<file path="src/rtl/operand_fetch_if.sv">
// Decode-side and execute-side bundle of the operand fetch stage.
// master drives stage inputs, slave is the stage itself.
interface operand_fetch_if #(
  parameter int STALL_CNT_W = 16
);
  logic                   i_dec_valid;
  logic                   o_dec_ready;
  logic [4:0]             i_rs1;
  logic [4:0]             i_rs2;
  logic [4:0]             i_rd;
  logic                   i_rd_write;
  logic [31:0]            i_pc;
  logic [31:0]            i_imm;
  logic [4:0]             o_rf_index1;
  logic [4:0]             o_rf_index2;
  logic [31:0]            i_rf_data1;
  logic [31:0]            i_rf_data2;
  logic                   i_wb_enable;
  logic [4:0]             i_wb_index;
  logic [31:0]            i_wb_data;
  logic                   i_flush;
  logic                   o_ex_valid;
  logic                   i_ex_ready;
  logic [31:0]            o_ex_rs1_data;
  logic [31:0]            o_ex_rs2_data;
  logic [31:0]            o_ex_pc;
  logic [31:0]            o_ex_imm;
  logic [4:0]             o_ex_rd;
  logic                   o_ex_rd_write;
  logic [STALL_CNT_W-1:0] o_stall_count;

  modport master (
    output i_dec_valid, i_rs1, i_rs2, i_rd, i_rd_write,
    output i_pc, i_imm, i_rf_data1, i_rf_data2,
    output i_wb_enable, i_wb_index, i_wb_data,
    output i_flush, i_ex_ready,
    input  o_dec_ready, o_rf_index1, o_rf_index2,
    input  o_ex_valid, o_ex_rs1_data, o_ex_rs2_data,
    input  o_ex_pc, o_ex_imm, o_ex_rd, o_ex_rd_write,
    input  o_stall_count
  );

  modport slave (
    input  i_dec_valid, i_rs1, i_rs2, i_rd, i_rd_write,
    input  i_pc, i_imm, i_rf_data1, i_rf_data2,
    input  i_wb_enable, i_wb_index, i_wb_data,
    input  i_flush, i_ex_ready,
    output o_dec_ready, o_rf_index1, o_rf_index2,
    output o_ex_valid, o_ex_rs1_data, o_ex_rs2_data,
    output o_ex_pc, o_ex_imm, o_ex_rd, o_ex_rd_write,
    output o_stall_count
  );
endinterface

</file>
<file path="src/rtl/operand_fetch.sv">
// Operand fetch stage: RF read, writeback bypass,
// RAW scoreboard and registered slot toward execute.
module operand_fetch #(
  parameter bit FORWARD_WB  = 1'b1,
  parameter int STALL_CNT_W = 16
) (
  input logic           i_clk,
  input logic           i_rst_n,
  operand_fetch_if.slave bus
);

  logic [31:1] pending;
  logic [31:0] pend_vec;
  logic [31:0] pend_nxt;
  logic        fwd1;
  logic        fwd2;
  logic        hz1;
  logic        hz2;
  logic        accept;
  logic        issue;
  logic        stall_ev;
  logic [31:0] op1;
  logic [31:0] op2;

  assign pend_vec = {pending, 1'b0};

  assign bus.o_rf_index1 = bus.i_rs1;
  assign bus.o_rf_index2 = bus.i_rs2;

  // Writeback landing this cycle can be bypassed.
  always_comb begin
    fwd1 = FORWARD_WB && bus.i_wb_enable
        && (bus.i_wb_index == bus.i_rs1);
    fwd2 = FORWARD_WB && bus.i_wb_enable
        && (bus.i_wb_index == bus.i_rs2);
  end

  // RAW hazards against the scoreboard and the slot.
  always_comb begin
    hz1 = (bus.i_rs1 != 5'd0)
       && ((pend_vec[bus.i_rs1] && !fwd1)
        || (bus.o_ex_valid && bus.o_ex_rd_write
         && (bus.o_ex_rd == bus.i_rs1)));
    hz2 = (bus.i_rs2 != 5'd0)
       && ((pend_vec[bus.i_rs2] && !fwd2)
        || (bus.o_ex_valid && bus.o_ex_rd_write
         && (bus.o_ex_rd == bus.i_rs2)));
  end

  assign bus.o_dec_ready = !bus.i_flush && !hz1 && !hz2
                        && (!bus.o_ex_valid || bus.i_ex_ready);
  assign accept   = bus.i_dec_valid && bus.o_dec_ready;
  assign issue    = bus.o_ex_valid && bus.i_ex_ready
                 && !bus.i_flush;
  assign stall_ev = bus.i_dec_valid && !bus.i_flush
                 && (hz1 || hz2);

  // Operand select: x0, bypass, then register file.
  always_comb begin
    op1 = bus.i_rf_data1;
    op2 = bus.i_rf_data2;
    if (bus.i_rs1 == 5'd0) op1 = '0;
    else if (fwd1)         op1 = bus.i_wb_data;
    if (bus.i_rs2 == 5'd0) op2 = '0;
    else if (fwd2)         op2 = bus.i_wb_data;
  end

  // Scoreboard update; issue set applied after the clear.
  always_comb begin
    pend_nxt = pend_vec;
    if (bus.i_wb_enable)
      pend_nxt[bus.i_wb_index] = 1'b0;
    if (issue && bus.o_ex_rd_write)
      pend_nxt[bus.o_ex_rd] = 1'b1;
    pend_nxt[0] = 1'b0;
  end

  // Scoreboard register.
  always_ff @(posedge i_clk) begin
    if (!i_rst_n) pending <= '0;
    else          pending <= pend_nxt[31:1];
  end

  // Output slot toward execute.
  always_ff @(posedge i_clk) begin
    if (!i_rst_n) begin
      bus.o_ex_valid    <= 1'b0;
      bus.o_ex_rs1_data <= '0;
      bus.o_ex_rs2_data <= '0;
      bus.o_ex_pc       <= '0;
      bus.o_ex_imm      <= '0;
      bus.o_ex_rd       <= '0;
      bus.o_ex_rd_write <= 1'b0;
    end else if (accept) begin
      bus.o_ex_valid    <= 1'b1;
      bus.o_ex_rs1_data <= op1;
      bus.o_ex_rs2_data <= op2;
      bus.o_ex_pc       <= bus.i_pc;
      bus.o_ex_imm      <= bus.i_imm;
      bus.o_ex_rd       <= bus.i_rd;
      bus.o_ex_rd_write <= bus.i_rd_write;
    end else if (bus.i_ex_ready || bus.i_flush) begin
      bus.o_ex_valid    <= 1'b0;
    end
  end

  // Saturating count of hazard stall cycles.
  always_ff @(posedge i_clk) begin
    if (!i_rst_n)
      bus.o_stall_count <= '0;
    else if (stall_ev && !(&bus.o_stall_count))
      bus.o_stall_count <= bus.o_stall_count + 1'b1;
  end

endmodule

</file>
<file path="src/flat_wrapper.sv">
// flat-port wrapper written by rule: the top's interface ports become plain ports
module operand_fetch_flat 
#(
  parameter bit FORWARD_WB  = 1'b1,
  parameter int STALL_CNT_W = 16
)
  (i_clk, i_rst_n, bus_i_dec_valid, bus_i_rs1, bus_i_rs2, bus_i_rd, bus_i_rd_write, bus_i_pc, bus_i_imm, bus_i_rf_data1, bus_i_rf_data2, bus_i_wb_enable, bus_i_wb_index, bus_i_wb_data, bus_i_flush, bus_i_ex_ready, bus_o_dec_ready, bus_o_rf_index1, bus_o_rf_index2, bus_o_ex_valid, bus_o_ex_rs1_data, bus_o_ex_rs2_data, bus_o_ex_pc, bus_o_ex_imm, bus_o_ex_rd, bus_o_ex_rd_write, bus_o_stall_count);
  operand_fetch_if #(.STALL_CNT_W(STALL_CNT_W)) bus_i ();
  input logic i_clk;
  input logic i_rst_n;
  input wire logic [$bits(bus_i.i_dec_valid)-1:0] bus_i_dec_valid;
  input wire logic [$bits(bus_i.i_rs1)-1:0] bus_i_rs1;
  input wire logic [$bits(bus_i.i_rs2)-1:0] bus_i_rs2;
  input wire logic [$bits(bus_i.i_rd)-1:0] bus_i_rd;
  input wire logic [$bits(bus_i.i_rd_write)-1:0] bus_i_rd_write;
  input wire logic [$bits(bus_i.i_pc)-1:0] bus_i_pc;
  input wire logic [$bits(bus_i.i_imm)-1:0] bus_i_imm;
  input wire logic [$bits(bus_i.i_rf_data1)-1:0] bus_i_rf_data1;
  input wire logic [$bits(bus_i.i_rf_data2)-1:0] bus_i_rf_data2;
  input wire logic [$bits(bus_i.i_wb_enable)-1:0] bus_i_wb_enable;
  input wire logic [$bits(bus_i.i_wb_index)-1:0] bus_i_wb_index;
  input wire logic [$bits(bus_i.i_wb_data)-1:0] bus_i_wb_data;
  input wire logic [$bits(bus_i.i_flush)-1:0] bus_i_flush;
  input wire logic [$bits(bus_i.i_ex_ready)-1:0] bus_i_ex_ready;
  output wire logic [$bits(bus_i.o_dec_ready)-1:0] bus_o_dec_ready;
  output wire logic [$bits(bus_i.o_rf_index1)-1:0] bus_o_rf_index1;
  output wire logic [$bits(bus_i.o_rf_index2)-1:0] bus_o_rf_index2;
  output wire logic [$bits(bus_i.o_ex_valid)-1:0] bus_o_ex_valid;
  output wire logic [$bits(bus_i.o_ex_rs1_data)-1:0] bus_o_ex_rs1_data;
  output wire logic [$bits(bus_i.o_ex_rs2_data)-1:0] bus_o_ex_rs2_data;
  output wire logic [$bits(bus_i.o_ex_pc)-1:0] bus_o_ex_pc;
  output wire logic [$bits(bus_i.o_ex_imm)-1:0] bus_o_ex_imm;
  output wire logic [$bits(bus_i.o_ex_rd)-1:0] bus_o_ex_rd;
  output wire logic [$bits(bus_i.o_ex_rd_write)-1:0] bus_o_ex_rd_write;
  output wire logic [$bits(bus_i.o_stall_count)-1:0] bus_o_stall_count;
  assign bus_i.i_dec_valid = bus_i_dec_valid;
  assign bus_i.i_rs1 = bus_i_rs1;
  assign bus_i.i_rs2 = bus_i_rs2;
  assign bus_i.i_rd = bus_i_rd;
  assign bus_i.i_rd_write = bus_i_rd_write;
  assign bus_i.i_pc = bus_i_pc;
  assign bus_i.i_imm = bus_i_imm;
  assign bus_i.i_rf_data1 = bus_i_rf_data1;
  assign bus_i.i_rf_data2 = bus_i_rf_data2;
  assign bus_i.i_wb_enable = bus_i_wb_enable;
  assign bus_i.i_wb_index = bus_i_wb_index;
  assign bus_i.i_wb_data = bus_i_wb_data;
  assign bus_i.i_flush = bus_i_flush;
  assign bus_i.i_ex_ready = bus_i_ex_ready;
  assign bus_o_dec_ready = bus_i.o_dec_ready;
  assign bus_o_rf_index1 = bus_i.o_rf_index1;
  assign bus_o_rf_index2 = bus_i.o_rf_index2;
  assign bus_o_ex_valid = bus_i.o_ex_valid;
  assign bus_o_ex_rs1_data = bus_i.o_ex_rs1_data;
  assign bus_o_ex_rs2_data = bus_i.o_ex_rs2_data;
  assign bus_o_ex_pc = bus_i.o_ex_pc;
  assign bus_o_ex_imm = bus_i.o_ex_imm;
  assign bus_o_ex_rd = bus_i.o_ex_rd;
  assign bus_o_ex_rd_write = bus_i.o_ex_rd_write;
  assign bus_o_stall_count = bus_i.o_stall_count;
  operand_fetch #(.FORWARD_WB(FORWARD_WB), .STALL_CNT_W(STALL_CNT_W)) u_core (.i_clk(i_clk), .i_rst_n(i_rst_n), .bus(bus_i));
endmodule
</file>
<file path="config.mk">
export PLATFORM = asap7
export DESIGN_NAME = operand_fetch_flat
export DESIGN_NICKNAME = d
export VERILOG_FILES = /design/src/rtl/operand_fetch_if.sv /design/src/rtl/operand_fetch.sv /design/src/flat_wrapper.sv
export SDC_FILE = /design/constraint.sdc
export NUM_CORES = 1
export LEC_CHECK = 0
export BUFFER_PORTS_ARGS = -buffer_cell BUFx2_ASAP7_75t_R
export CORE_MARGIN = 0.5
export CORE_UTILIZATION = 35
export CORNER = TC
export DETAILED_ROUTE_END_ITERATION = 10
export SETUP_SLACK_MARGIN = 2.0
export SLEW_MARGIN = 20
export SYNTH_ARGS = -nofsm -noshare
export SYNTH_HDL_FRONTEND = slang
export SYNTH_SLANG_ARGS = --single-unit
</file>
<file path="constraint.sdc">
# times in ps, capacitances in fF
create_clock -name i_clk -period 393 [get_ports i_clk]
set_clock_uncertainty 20 [all_clocks]
set_input_delay 19.65 -clock i_clk [delete_from_list [all_inputs] [get_ports i_clk]]
set_output_delay 19.65 -clock i_clk [all_outputs]
set_load 10 [all_outputs]
</file>
Yosys cells after proc, flatten, opt, wreduce, memory -nomap -nowiden:

Cells that the tools add are included.

* multiplexer cells: 16
* bitwise gates (word level): 3
* reductions and logical operators: 39
* add/subtract/negate cells: 1
* equality and inequality tests: 4
* $lt $le $gt $ge: 6

Operators by type and width (count)
* two-way mux 32 bit: 6
* AND 32 bit: 1
* NOT 32 bit: 1
* OR 32 bit: 1
* < comparator 5 x 6 -> 1 bit, second input constant: 4
* logical AND 1 bit: 21
* == test 5 bit: 4
* adder 16 x 1 -> 16 bit, second input constant: 1
* AND reduction 16 bit: 1
* binary-select mux 1 bit (select 5 bit): 2
* demux 1 bit (select 5 bit): 2
* greater-or-equal comparator 5 x 1 -> 1 bit, second input constant: 2
* zero test 5 bit: 2
* nonzero test 5 bit: 2
* zero test 1 bit: 7
* two-way mux 1 bit: 6
* logical OR 1 bit: 5
* nonzero test 2 bit: 1

* input bits: 187
* register bits after elaboration: 182
* logic and storage cells: 78
* output and inout port bits: 162

Depth between registers and ports, before layout:

Gate-level depths: netlist of run 1.

* word-level depth: 12
* mapped depth: 13
* gate-level depth less buffers: 8

Worst setup path before layout of run 1:

Ideal clock, no wire load.

* kind: reg2out
* start: reg u_core.bus.o_ex_rd[3] (netlist name)
* end: out bus_o_dec_ready
* stages on the path, launching flop included: 10
* data required time: 353.4 ps
* buffers on the path: 2
* slack: -10.0 ps
* arrival time: 363.4 ps
* cell sequence: DFFHQNx1 INVx2 AO221x1 OR5x1 OR4x1 NAND2x1 OR3x1 BUFx3 BUFx3 AOI211x1

* word-level cells in the longest chain between the ends: 8
* elaborated cells between the ends (all ways): 13
* those cells by class: eq/ne: 2; reduce/logical: 11

Ends and longest elaborated chain
* == test 5 bit: line operand_fetch.sv:43 `&& (bus.o_ex_rd == bus.i_rs1)));`
* logical AND 1 bit: line operand_fetch.sv:43
* logical OR 1 bit: line operand_fetch.sv:42 `|| (bus.o_ex_valid && bus.o_ex_rd_write`
* logical AND 1 bit: line operand_fetch.sv:41 `&& ((pend_vec[bus.i_rs1] && !fwd1)`
* zero test 1 bit: line operand_fetch.sv:50 `assign bus.o_dec_ready = !bus.i_flush && !hz1 && !hz2`
* logical AND 1 bit: line operand_fetch.sv:50
* logical AND 1 bit *: line operand_fetch.sv:50
* logical AND 1 bit *: line operand_fetch.sv:51 `&& (!bus.o_ex_valid || bus.i_ex_ready);`
* to (decl): line flat_wrapper.sv:25 `output wire logic [$bits(bus_i.o_dec_ready)-1:0] bus_o_dec_ready;`

Mark *: on every way between the ends. The rest lies on a longest branch, timed or not.

Worst setup path in the final report of run 1:

* start: reg u_core.bus.o_ex_rd[4] (netlist name)
* end: out bus_o_dec_ready

* word-level cells in the longest chain between the ends: 8
* elaborated cells between the ends (all ways): 13
* those cells by class: eq/ne: 2; reduce/logical: 11

Ends and longest elaborated chain (line)
* == test 5 bit: operand_fetch.sv:43
* logical AND 1 bit: operand_fetch.sv:43
* logical OR 1 bit: operand_fetch.sv:42
* logical AND 1 bit: operand_fetch.sv:41
* zero test 1 bit: operand_fetch.sv:50
* logical AND 1 bit: operand_fetch.sv:50
* logical AND 1 bit *: operand_fetch.sv:50
* logical AND 1 bit *: operand_fetch.sv:51

Marked as above.

==> results of run 1 <==
## power by group
part,internal [W],switching (W),total (W)
sequential,0.000582,0.00000761,0.000589
clock,0.000293,0.000226,0.000519
combinational,0.000216,0.000227,0.000443
total,0.00109,0.000460,0.00155
## layout by cell type, fill, tap and decap left out, drive strengths merged, types with 5 or more instances in the layout
master and n:
OR3 12, AND4 14, AO221 5, AND2 113, INV 192, AOI211 5
OA211 85, OR5 5, AO21 126, AOI21 34, OR4 9, XNOR2 9
NAND2 30, DFFHQN 182, BUF 934, AND3 166, OA21 16, NOR2 7
OR2 137
## stage by stage
| stage | setup TNS, ps | util (%) | power [W] |
|---|---|---|---|
| 2_1_floorplan | 0 | - | 0.000849 |
| 3_3_place_gp | -1334 | 42.4 | 0.000934 |
| 3_5_place_dp | -1761 | 42.4 | 0.000934 |
| 4_1_cts | -2701 | 51.8 | 0.00153 |
| 5_1_grt | -4424 | 53.8 | 0.00159 |
| 6_report | -2666 | 53.8 | 0.00155 |
## critical path: stages (launching register included)
cell	delay, ps
DFFHQNx1	73
OAI22x1	20
AO221x1	34
OR5x1	44
OR4x1	41
NAND2x1	16
OR3x1	24
AOI211x1	18
BUFx6f	31
## routing by layer
| layer | wire length, um | track usage [%] | vias up |
|---|---|---|---|
| M7 | 0 | 0 | - |
| M6 | 0 | 0 | 0 |
| M5 | 201 | 3.71 | 2 |
| M4 | 479 | 2.92 | 269 |
| M3 | 2340 | 23.7 | 1088 |
| M2 | 1730 | 26.1 | 7832 |
| M1 | - | - | 5823 |
## state kept, by name, summed over array words and instances, names as in the netlist
register and cells:
u_core.bus.o_ex_rd_write 1, u_core.bus.o_ex_valid 1, u_core.bus.o_ex_imm 32, u_core.bus.o_ex_rs1_data 32, u_core.bus.o_ex_pc 32, u_core.bus.o_ex_rd 5
u_core.bus.o_stall_count 16, u_core.pending 31, u_core.bus.o_ex_rs2_data 32
## layout make-up
| cell class | instances | area, sq um |
|---|---|---|
| Timing Repair Buffer | 909 | 74.6 |
| Multi-Input combinational cell | 794 | 76.5 |
| Tap cell | 150 | 4.37 |
| Clock inverter | 7 | 1.01 |
| Fill cell | 2018 | 191 |
| Inverter | 186 | 8.21 |
| Sequential cell | 182 | 53.1 |
| Clock buffer | 25 | 5.31 |
## cells by family after synthesis
family	Yosys count	share of synthesized area (%)
buf+inv	291	12.2
flops	182	36.0
compound gates	283	20.3
xor+xnor	11	1.20
simple gates	500	30.3
## what timing repair did
item,4_1_cts,5_1_grt
cloned,14,1
hold buffers,361,87
gates resized for setup,65,34
pin swaps,9,19
endpoints found under the setup margin,119,151
endpoints found under the hold margin,158,87
setup buffers,17,17
## path summary, 6_finish.rpt
check	start	end	slack (ps)	cells past startpoint
worst max register to register	u_core.bus.o_ex_rd[4]	u_core.bus.o_ex_pc[29]	-29	12
worst max-delay path	u_core.bus.o_ex_rd[4]	bus_o_dec_ready	-41	8
worst min register to register	u_core.bus.o_stall_count[10]	u_core.bus.o_stall_count[10]	36	1
worst min-delay path	bus_i_rf_data1[13]	u_core.bus.o_ex_rs1_data[13]	5	6
==> results.py, run 1 <==
metrics = {
    "run_status": {
        "status": "finished, violations left",
        "violations": "setup timing",
    },
    "critical_path": {
        "setup.worst_path.class": "flop to output port",
        "path_max_fanout": 4,
        "cp.arrival_ps": 394,
        "cp-start-kind": "flop",
        "cp.required_ps": 353,
        "end_kind": "output port",
    },
    "clock_tree": {
        "clkLatencyLatePin_ps": 90,
        "clock_sinks": 182,
        "cts_buffers": 17,
        "clkTransAtPathRegs_ps": 18,
        "cts-root-buf": "BUFx4",
        "cts_buffer_depth": 2,
        "cts_max_level": 4,
        "cts_tree": "done",
    },
    "grt": {
        "overflow": 0,
        "grt_pass1_wl_um": 6740,
        "first_global_vias": 13100,
        "grt_start_max_net_pins": 131,
        "gr-usage-all-layers_pct": 11.6,
    },
    "synthesis": {
        "ys_types": 35,
        "netlist_instances": 1267,
        "yosys-top-cells-count": "INVx1 (183), DFFHQNx1 (182), AND3x1 (166)",
        "ys_ff_latch": 182,
        "synth_area_per_cell_sq_um": 0.116,
        "yosys.cell_count.top_type": "INVx1",
        "synth_area_sq_um": 147,
        "ys_warn_count": 1,
        "synth_top_area_share_pct": 36.0,
        "ys_seq_area_share_pct": 36.0,
        "synth_nets": 1454,
        "yosys.area.top_type": "DFFHQNx1",
        "synthArstFlopShare_pct": 0,
        "synth_area_leaders": "DFFHQNx1 (36%), AND3x1 (9.9%), OR2x2 (8.1%), AO21x1 (7.5%), OA211x2 (6.7%)",
        "synth-main-ff-cell": "DFFHQNx1",
    },
    "place": {
        "place_area_sq_um": 176,
        "dp_slack_ps": -22.5,
        "dp.cells": 1736,
        "dp_hpwl_um": 3080,
        "portBuffers": 348,
        "routabilityCongestion": 0.578,
    },
    "hold_path": {
        "min_path_type": "input pin to flop",
    },
    "timing": {
        "min_period_over_period_pct": 110,
        "setup_violations": 148,
        "relSlewSlack_pct": 6.07,
        "hold_viol": 0,
        "fmax_mhz": 2310,
        "layout_min_cycle_time_ps": 434,
        "drv_slew": 0,
        "timing.hold.ws_ps": 5.26,
        "rsz0062_at_grt": "true",
        "tightest_slew_ps": 301,
        "timing.final.ws_setup_ps": -40.5,
    },
    "route": {
        "dr.pass1.iters": 4,
        "wire_per_inst_um": 2.11,
        "antenna_left": 0,
        "route.detailed.drc": 0,
        "vias": 15000,
        "drt-total-wl_um": 4750,
        "drt_first_iter_violations": 278,
        "vias_per_cell": 6.66,
    },
    "floorplan": {
        "rows": 75,
        "die-height_um": 21.5,
        "io-pin-count": 349,
        "core-area_sq_um": 414,
        "die_area_sq_um": 463,
        "die_x_um": 21.5,
        "initial_utilization_pct": 35.6,
    },
    "cells_and_area": {
        "fin_cells": 2253,
        "final_area_sq_um": 223,
        "syn_to_final_growth_pct": 51.4,
        "drive_above_1_share_pct": 62.6,
        "diodes": 0,
        "nets": 2277,
    },
    "power_and_ir_drop": {
        "p_leak_nw": 240,
        "p_per_area_nw_per_um2": 6950,
        "peakVddDrop_mv": 2.93,
    },
    "run": {
        "cap_viol_max_count": 0,
    },
}
(Power assumes the default switching activity.)
==> run 2, diff against run 1 <==
--- a/config.mk
+++ b/config.mk
@@ -7,9 +7,10 @@
 export LEC_CHECK = 0
 export BUFFER_PORTS_ARGS = -buffer_cell BUFx2_ASAP7_75t_R
 export CORE_MARGIN = 0.5
-export CORE_UTILIZATION = 35
+export CORE_UTILIZATION = 32
 export CORNER = TC
 export DETAILED_ROUTE_END_ITERATION = 10
+export GPL_TIMING_DRIVEN = 0
 export SETUP_SLACK_MARGIN = 2.0
 export SLEW_MARGIN = 20
 export SYNTH_ARGS = -nofsm -noshare
==> run 2 against run 1 <==
  * The flow still finishes with violations (setup timing)
  * Die area up 8.9%
  * Design area is 0.16% lower
  * Critical path depth is 3 higher
  * Clock-buffer cell count is 3 lower
  * Routed wire length up 5.3%
  * Global-route usage down 0.18 points
  * Non-clock buffer count is 17 lower
  * Maximum frequency fell by 5.0%
  * Setup slack worse by 23 ps
  * Utilization is 5.0 points lower
  * Clock power grew 15%
  * Critical path type unchanged
==> results.py, run 2 (same netlist as run 1, synthesis figures left out) <==
metrics = {
    "grt": {
        "overflow": 0,
        "first_global_vias": 13600,
        "grt_pass1_wl_um": 7190,
        "grt_start_max_net_pins": 17,
        "gr-usage-all-layers_pct": 11.4,
    },
    "route": {
        "drt-total-wl_um": 5000,
        "dr.pass1.iters": 4,
        "wire_per_inst_um": 2.23,
        "antenna_left": 0,
        "drt_first_iter_violations": 290,
        "route.detailed.drc": 0,
        "vias": 14900,
        "vias_per_cell": 6.65,
    },
    "run": {
        "cap_viol_max_count": 0,
    },
    "hold_path": {
        "min_path_type": "input pin to flop",
        "hold_path.startpoint": "bus_i_imm[8]",
    },
    "floorplan": {
        "die-height_um": 22.5,
        "initial_utilization_pct": 32.3,
        "io-pin-count": 349,
        "die_area_sq_um": 504,
        "core-area_sq_um": 456,
        "rows": 79,
        "die_x_um": 22.5,
    },
    "cells_and_area": {
        "layout_commonest_cell": "BUFx2",
        "diodes": 0,
        "fin_cells": 2243,
        "nets": 2260,
        "final_cell_mix": "BUFx2 (818), INVx1 (183), DFFHQNx1 (181), AND3x1 (166), OR2x2 (137)",
        "drive_above_1_share_pct": 62.1,
        "final_util_pct": 48.8,
        "syn_to_final_growth_pct": 51.2,
    },
    "timing": {
        "rsz0062_at_grt": "true",
        "min_period_over_period_pct": 116,
        "fmax_mhz": 2190,
        "relSlewSlack_pct": 73.5,
        "timing.final.ws_setup_ps": -63.5,
        "layout_min_cycle_time_ps": 457,
        "drv_slew": 0,
        "setup_violations": 131,
        "hold_viol": 0,
        "tightest_slew_ps": 84.8,
    },
    "power_and_ir_drop": {
        "peakVddDrop_mv": 4.65,
        "p_per_area_nw_per_um2": 7280,
        "p_leak_nw": 241,
    },
    "critical_path": {
        "setup.worst_path.class": "flop to output port",
        "cp-start-kind": "flop",
        "path_max_fanout": 4,
        "r2r_start": "u_core.bus.o_ex_rd[1]",
        "end_kind": "output port",
        "cp.required_ps": 353,
        "cp.arrival_ps": 417,
        "cp-startpoint": "u_core.bus.o_ex_rd[1]",
    },
    "clock_tree": {
        "clkTransAtPathRegs_ps": 19,
        "clock_sinks": 182,
        "cts-root-buf": "BUFx8",
        "clkLatencyLatePin_ps": 85,
        "cts_max_level": 4,
        "cts_tree": "done",
        "cts_buffer_depth": 2,
        "cts_buffers": 17,
    },
    "run_status": {
        "violations": "setup timing",
        "status": "finished, violations left",
    },
    "place": {
        "portBuffers": 340,
        "routabilityCongestion": 0.611,
        "dp.cells": 1765,
        "dp_hpwl_um": 3400,
    },
}
## run 2: changes by cell type in the layout (fill, tap and decap cells not counted), sizes merged
cell,before,now
BUF,934,914
CKINVDC,1,3
## run 2: through the flow
step | setup TNS [ps] | total power, W | area (sq um) | hold WS [ps] | setup WS, ps
after CTS | -754 | 0.00160 | 216 | -2.10 | -68.6
after global placement | -2543 | 0.000936 | 177 | 36.1 | -29.3
after detailed placement | -2661 | 0.000936 | 177 | 36.2 | -29.1
after global routing | -1551 | 0.00166 | 223 | -0.241 | -75.6
after floorplan | 0 | 0.000849 | 147 | 12.0 | 3.62
final | -1030 | 0.00162 | 223 | 4.00 | -63.5
## run 2: power by group
part,total (W),internal (W),leakage (nW),switching [W]
logic,0.000434,0.000206,190,0.000228
registers,0.000592,0.000585,40.2,0.00000714
clock network,0.000595,0.000342,10.8,0.000253
## run 2: timing repair
item	4_1_cts	5_1_grt
hold buffers	364	50
hold endpoints to repair	152	50
setup buffers	9	9
endpoints found under the setup margin	132	146
gates resized for setup	66	35
cloned	9	8
pin swaps	7	18
## run 2: per-layer routing
metal  track usage [%]  vias to the layer above  routed length (um)
M7                   0                        -                   3
M2                25.2                     7811                1840
M3                23.1                     1041                2440
M1                   -                     5788                   -
M5                4.04                        2                 228
M6                   0                        2                   0
M4                3.42                      273                 491
## run 2: path summary, 6_finish.rpt
path,cells after the start,endpoint,slack (ps)
setup reg to reg,12,u_core.bus.o_ex_rs2_data[8],-16
hold / removal,5,u_core.bus.o_ex_imm[8],4
hold reg to reg,1,u_core.bus.o_stall_count[10],36
setup / recovery,11,bus_o_dec_ready,-64
## run 2: cell type report
type / count / area, sq um
clock inverter: 9 / 1.60
fill: 2249 / 233
tap: 158 / 4.61
inverter: 186 / 8.25
buffer: 104 / 11.6
multi-input combinational: 794 / 76.3
sequential: 182 / 53.1
clock buffer: 22 / 6.11
timing repair buffer: 788 / 61.3
## run 2: worst max-delay path, stage by stage, from the launching register on
cell	delay, ps
DFFHQNx1	55
BUFx6f	22
OAI22x1	11
AO221x1	33
OR5x1	44
OR4x1	40
NAND2x1	17
OR3x1	26
BUFx6f	21
BUFx12f	15
AOI211x1	13
BUFx6f	32
==> run 3, diff against run 2 <==
--- a/config.mk
+++ b/config.mk
@@ -10,7 +10,6 @@
 export CORE_UTILIZATION = 32
 export CORNER = TC
 export DETAILED_ROUTE_END_ITERATION = 10
-export GPL_TIMING_DRIVEN = 0
 export SETUP_SLACK_MARGIN = 2.0
 export SLEW_MARGIN = 20
 export SYNTH_ARGS = -nofsm -noshare
==> constraint.sdc (replaced) <==
# times in ps, capacitances in fF
create_clock -name i_clk -period 477 [get_ports i_clk]
set_clock_uncertainty 20 [all_clocks]
set_input_delay 23.85 -clock i_clk [delete_from_list [all_inputs] [get_ports i_clk]]
set_output_delay 23.85 -clock i_clk [all_outputs]
set_load 10 [all_outputs]
==> run 3 against run 2 <==
  * Clock power fell by 15%
  * Non-clock buffer count down 151
  * Critical endpoint unchanged
  * Global-route usage is 0.81 points lower
  * Cell count shrank 6.7%
  * Highest routed layer is now M5
  * Critical path type unchanged
  * Die area unchanged
  * Sequential cell count unchanged
  * Critical path depth shrank 3
  * The run now ends clean
  * Power decreased by 20%
==> results.py, run 3 (same netlist as run 1, synthesis figures left out) <==
metrics = {
    "run_status": {
        "status": "complete, no violations",
    },
    "floorplan": {
        "io-pin-count": 349,
        "initial_utilization_pct": 32.3,
        "die_area_sq_um": 504,
        "core-area_sq_um": 456,
        "die_x_um": 22.5,
        "die-height_um": 22.5,
        "rows": 79,
    },
    "timing": {
        "fmax_mhz": 2170,
        "relSlewSlack_pct": 35.7,
        "min_period_over_period_pct": 96.6,
        "layout_min_cycle_time_ps": 461,
        "tightest_slew_ps": 206,
        "hold_viol": 0,
        "setup_violations": 0,
        "rsz0062_at_grt": "false",
        "setup_tns_ps": 0,
        "timing.final.ws_setup_ps": 16.1,
        "drv_slew": 0,
    },
    "critical_path": {
        "cp.arrival_ps": 417,
        "r2r_start": "u_core.bus.o_ex_rd[3]",
        "end_kind": "output port",
        "ff2ff_setup_slack_ps": 37,
        "cp-startpoint": "u_core.bus.o_ex_rd[3]",
        "path_max_fanout": 9,
        "cp.required_ps": 433,
        "setup.worst_path.class": "flop to output port",
        "cp-start-kind": "flop",
    },
    "route": {
        "antenna_left": 0,
        "vias_per_cell": 6.70,
        "drt-total-wl_um": 4480,
        "drt_first_iter_violations": 269,
        "wire_per_inst_um": 2.14,
        "dr.pass1.iters": 4,
        "vias": 14000,
        "route.detailed.drc": 0,
    },
    "place": {
        "dp_slack_ps": 38.4,
        "dp_hpwl_um": 3020,
        "dp.cells": 1697,
        "routabilityCongestion": 0.589,
        "portBuffers": 348,
    },
    "power_and_ir_drop": {
        "p_leak_nw": 209,
        "peakVddDrop_mv": 4.13,
        "total_power_w": 0.00130,
        "p_per_area_nw_per_um2": 6330,
    },
    "clock_tree": {
        "clock_sinks": 182,
        "cts_max_level": 4,
        "cts_buffers": 17,
        "cts-root-buf": "BUFx8",
        "clkTransAtPathRegs_ps": 16,
        "cts_buffer_depth": 2,
        "cts_tree": "done",
        "clkLatencyLatePin_ps": 93,
    },
    "grt": {
        "overflow": 0,
        "first_global_vias": 13200,
        "grt_start_max_net_pins": 76,
        "grt_pass1_wl_um": 6790,
        "gr-usage-all-layers_pct": 10.6,
    },
    "run": {
        "cap_viol_max_count": 0,
    },
    "cells_and_area": {
        "fin_cells": 2093,
        "nets": 2109,
        "diodes": 0,
        "final_util_pct": 45.0,
        "syn_to_final_growth_pct": 39.4,
        "layout_commonest_cell": "BUFx2",
        "final_cell_mix": "BUFx2 (712), INVx1 (183), DFFHQNx1 (179), AND3x1 (166), OR2x2 (137)",
        "drive_above_1_share_pct": 59.3,
    },
    "hold_path": {
        "min_path_type": "input pin to flop",
        "hold_path.startpoint": "bus_i_imm[8]",
    },
}
[run 3: repair_timing]
item                                    in CTS  in global routing
endpoints found under the hold margin      141                 13
endpoints found under the setup margin       1                  1
setup buffers                                0                  0
resized for setup                            2                  3
hold buffers                               347                 17
[run 3: layer usage]
metal	vias to the layer above	share of wire (%)	global-route usage, %	routed length [um]
M1	5487	-	-	-
M2	7303	36	22.6	1630
M3	988	49	22.1	2210
M4	255	9.9	3.82	445
M5	0	4.3	3.12	193
M6	0	0	0	0
M7	-	0	0	0
[run 3: worst max-delay path, cell delays in order (launching register included)]
cell and delay, ps:
DFFHQNx2 73, INVx2 20, AO221x1 34, OR5x1 47, OR4x1 42, NAND2x1 18
OR3x2 36, AOI211x1 21, BUFx3 37
[run 3: path summary, 6_finish.rpt]
check | end | cells after the start
max | bus_o_dec_ready | 8
min | u_core.bus.o_ex_imm[8] | 5
max reg2reg | u_core.bus.o_ex_pc[15] | 11
min reg2reg | u_core.bus.o_stall_count[10] | 1
[run 3: layout make-up]
cell class,count,area [sq um]
fillers,2162,251
multi-input cells,794,76.3
repair buffers,741,55.4
flip-flops and latches,182,53.1
inverters,186,8.18
clock buffers,24,6.53
well taps,158,4.61
clock inverters,8,1.33
[run 3: through the flow]
stage	instance area, sq um	hold WS (ps)
after floorplan	147	16.2
after global placement	171	36.0
after detailed placement	171	36.8
after CTS	204	-17.1
after global routing	205	0.107
final	205	4.13
[run 3: report_power, final]
part           internal (W)  leakage (nW)  switching (W)
clock network      0.000299          11.3       0.000204
registers          0.000482          40.3     0.00000652
logic              0.000136           158       0.000173
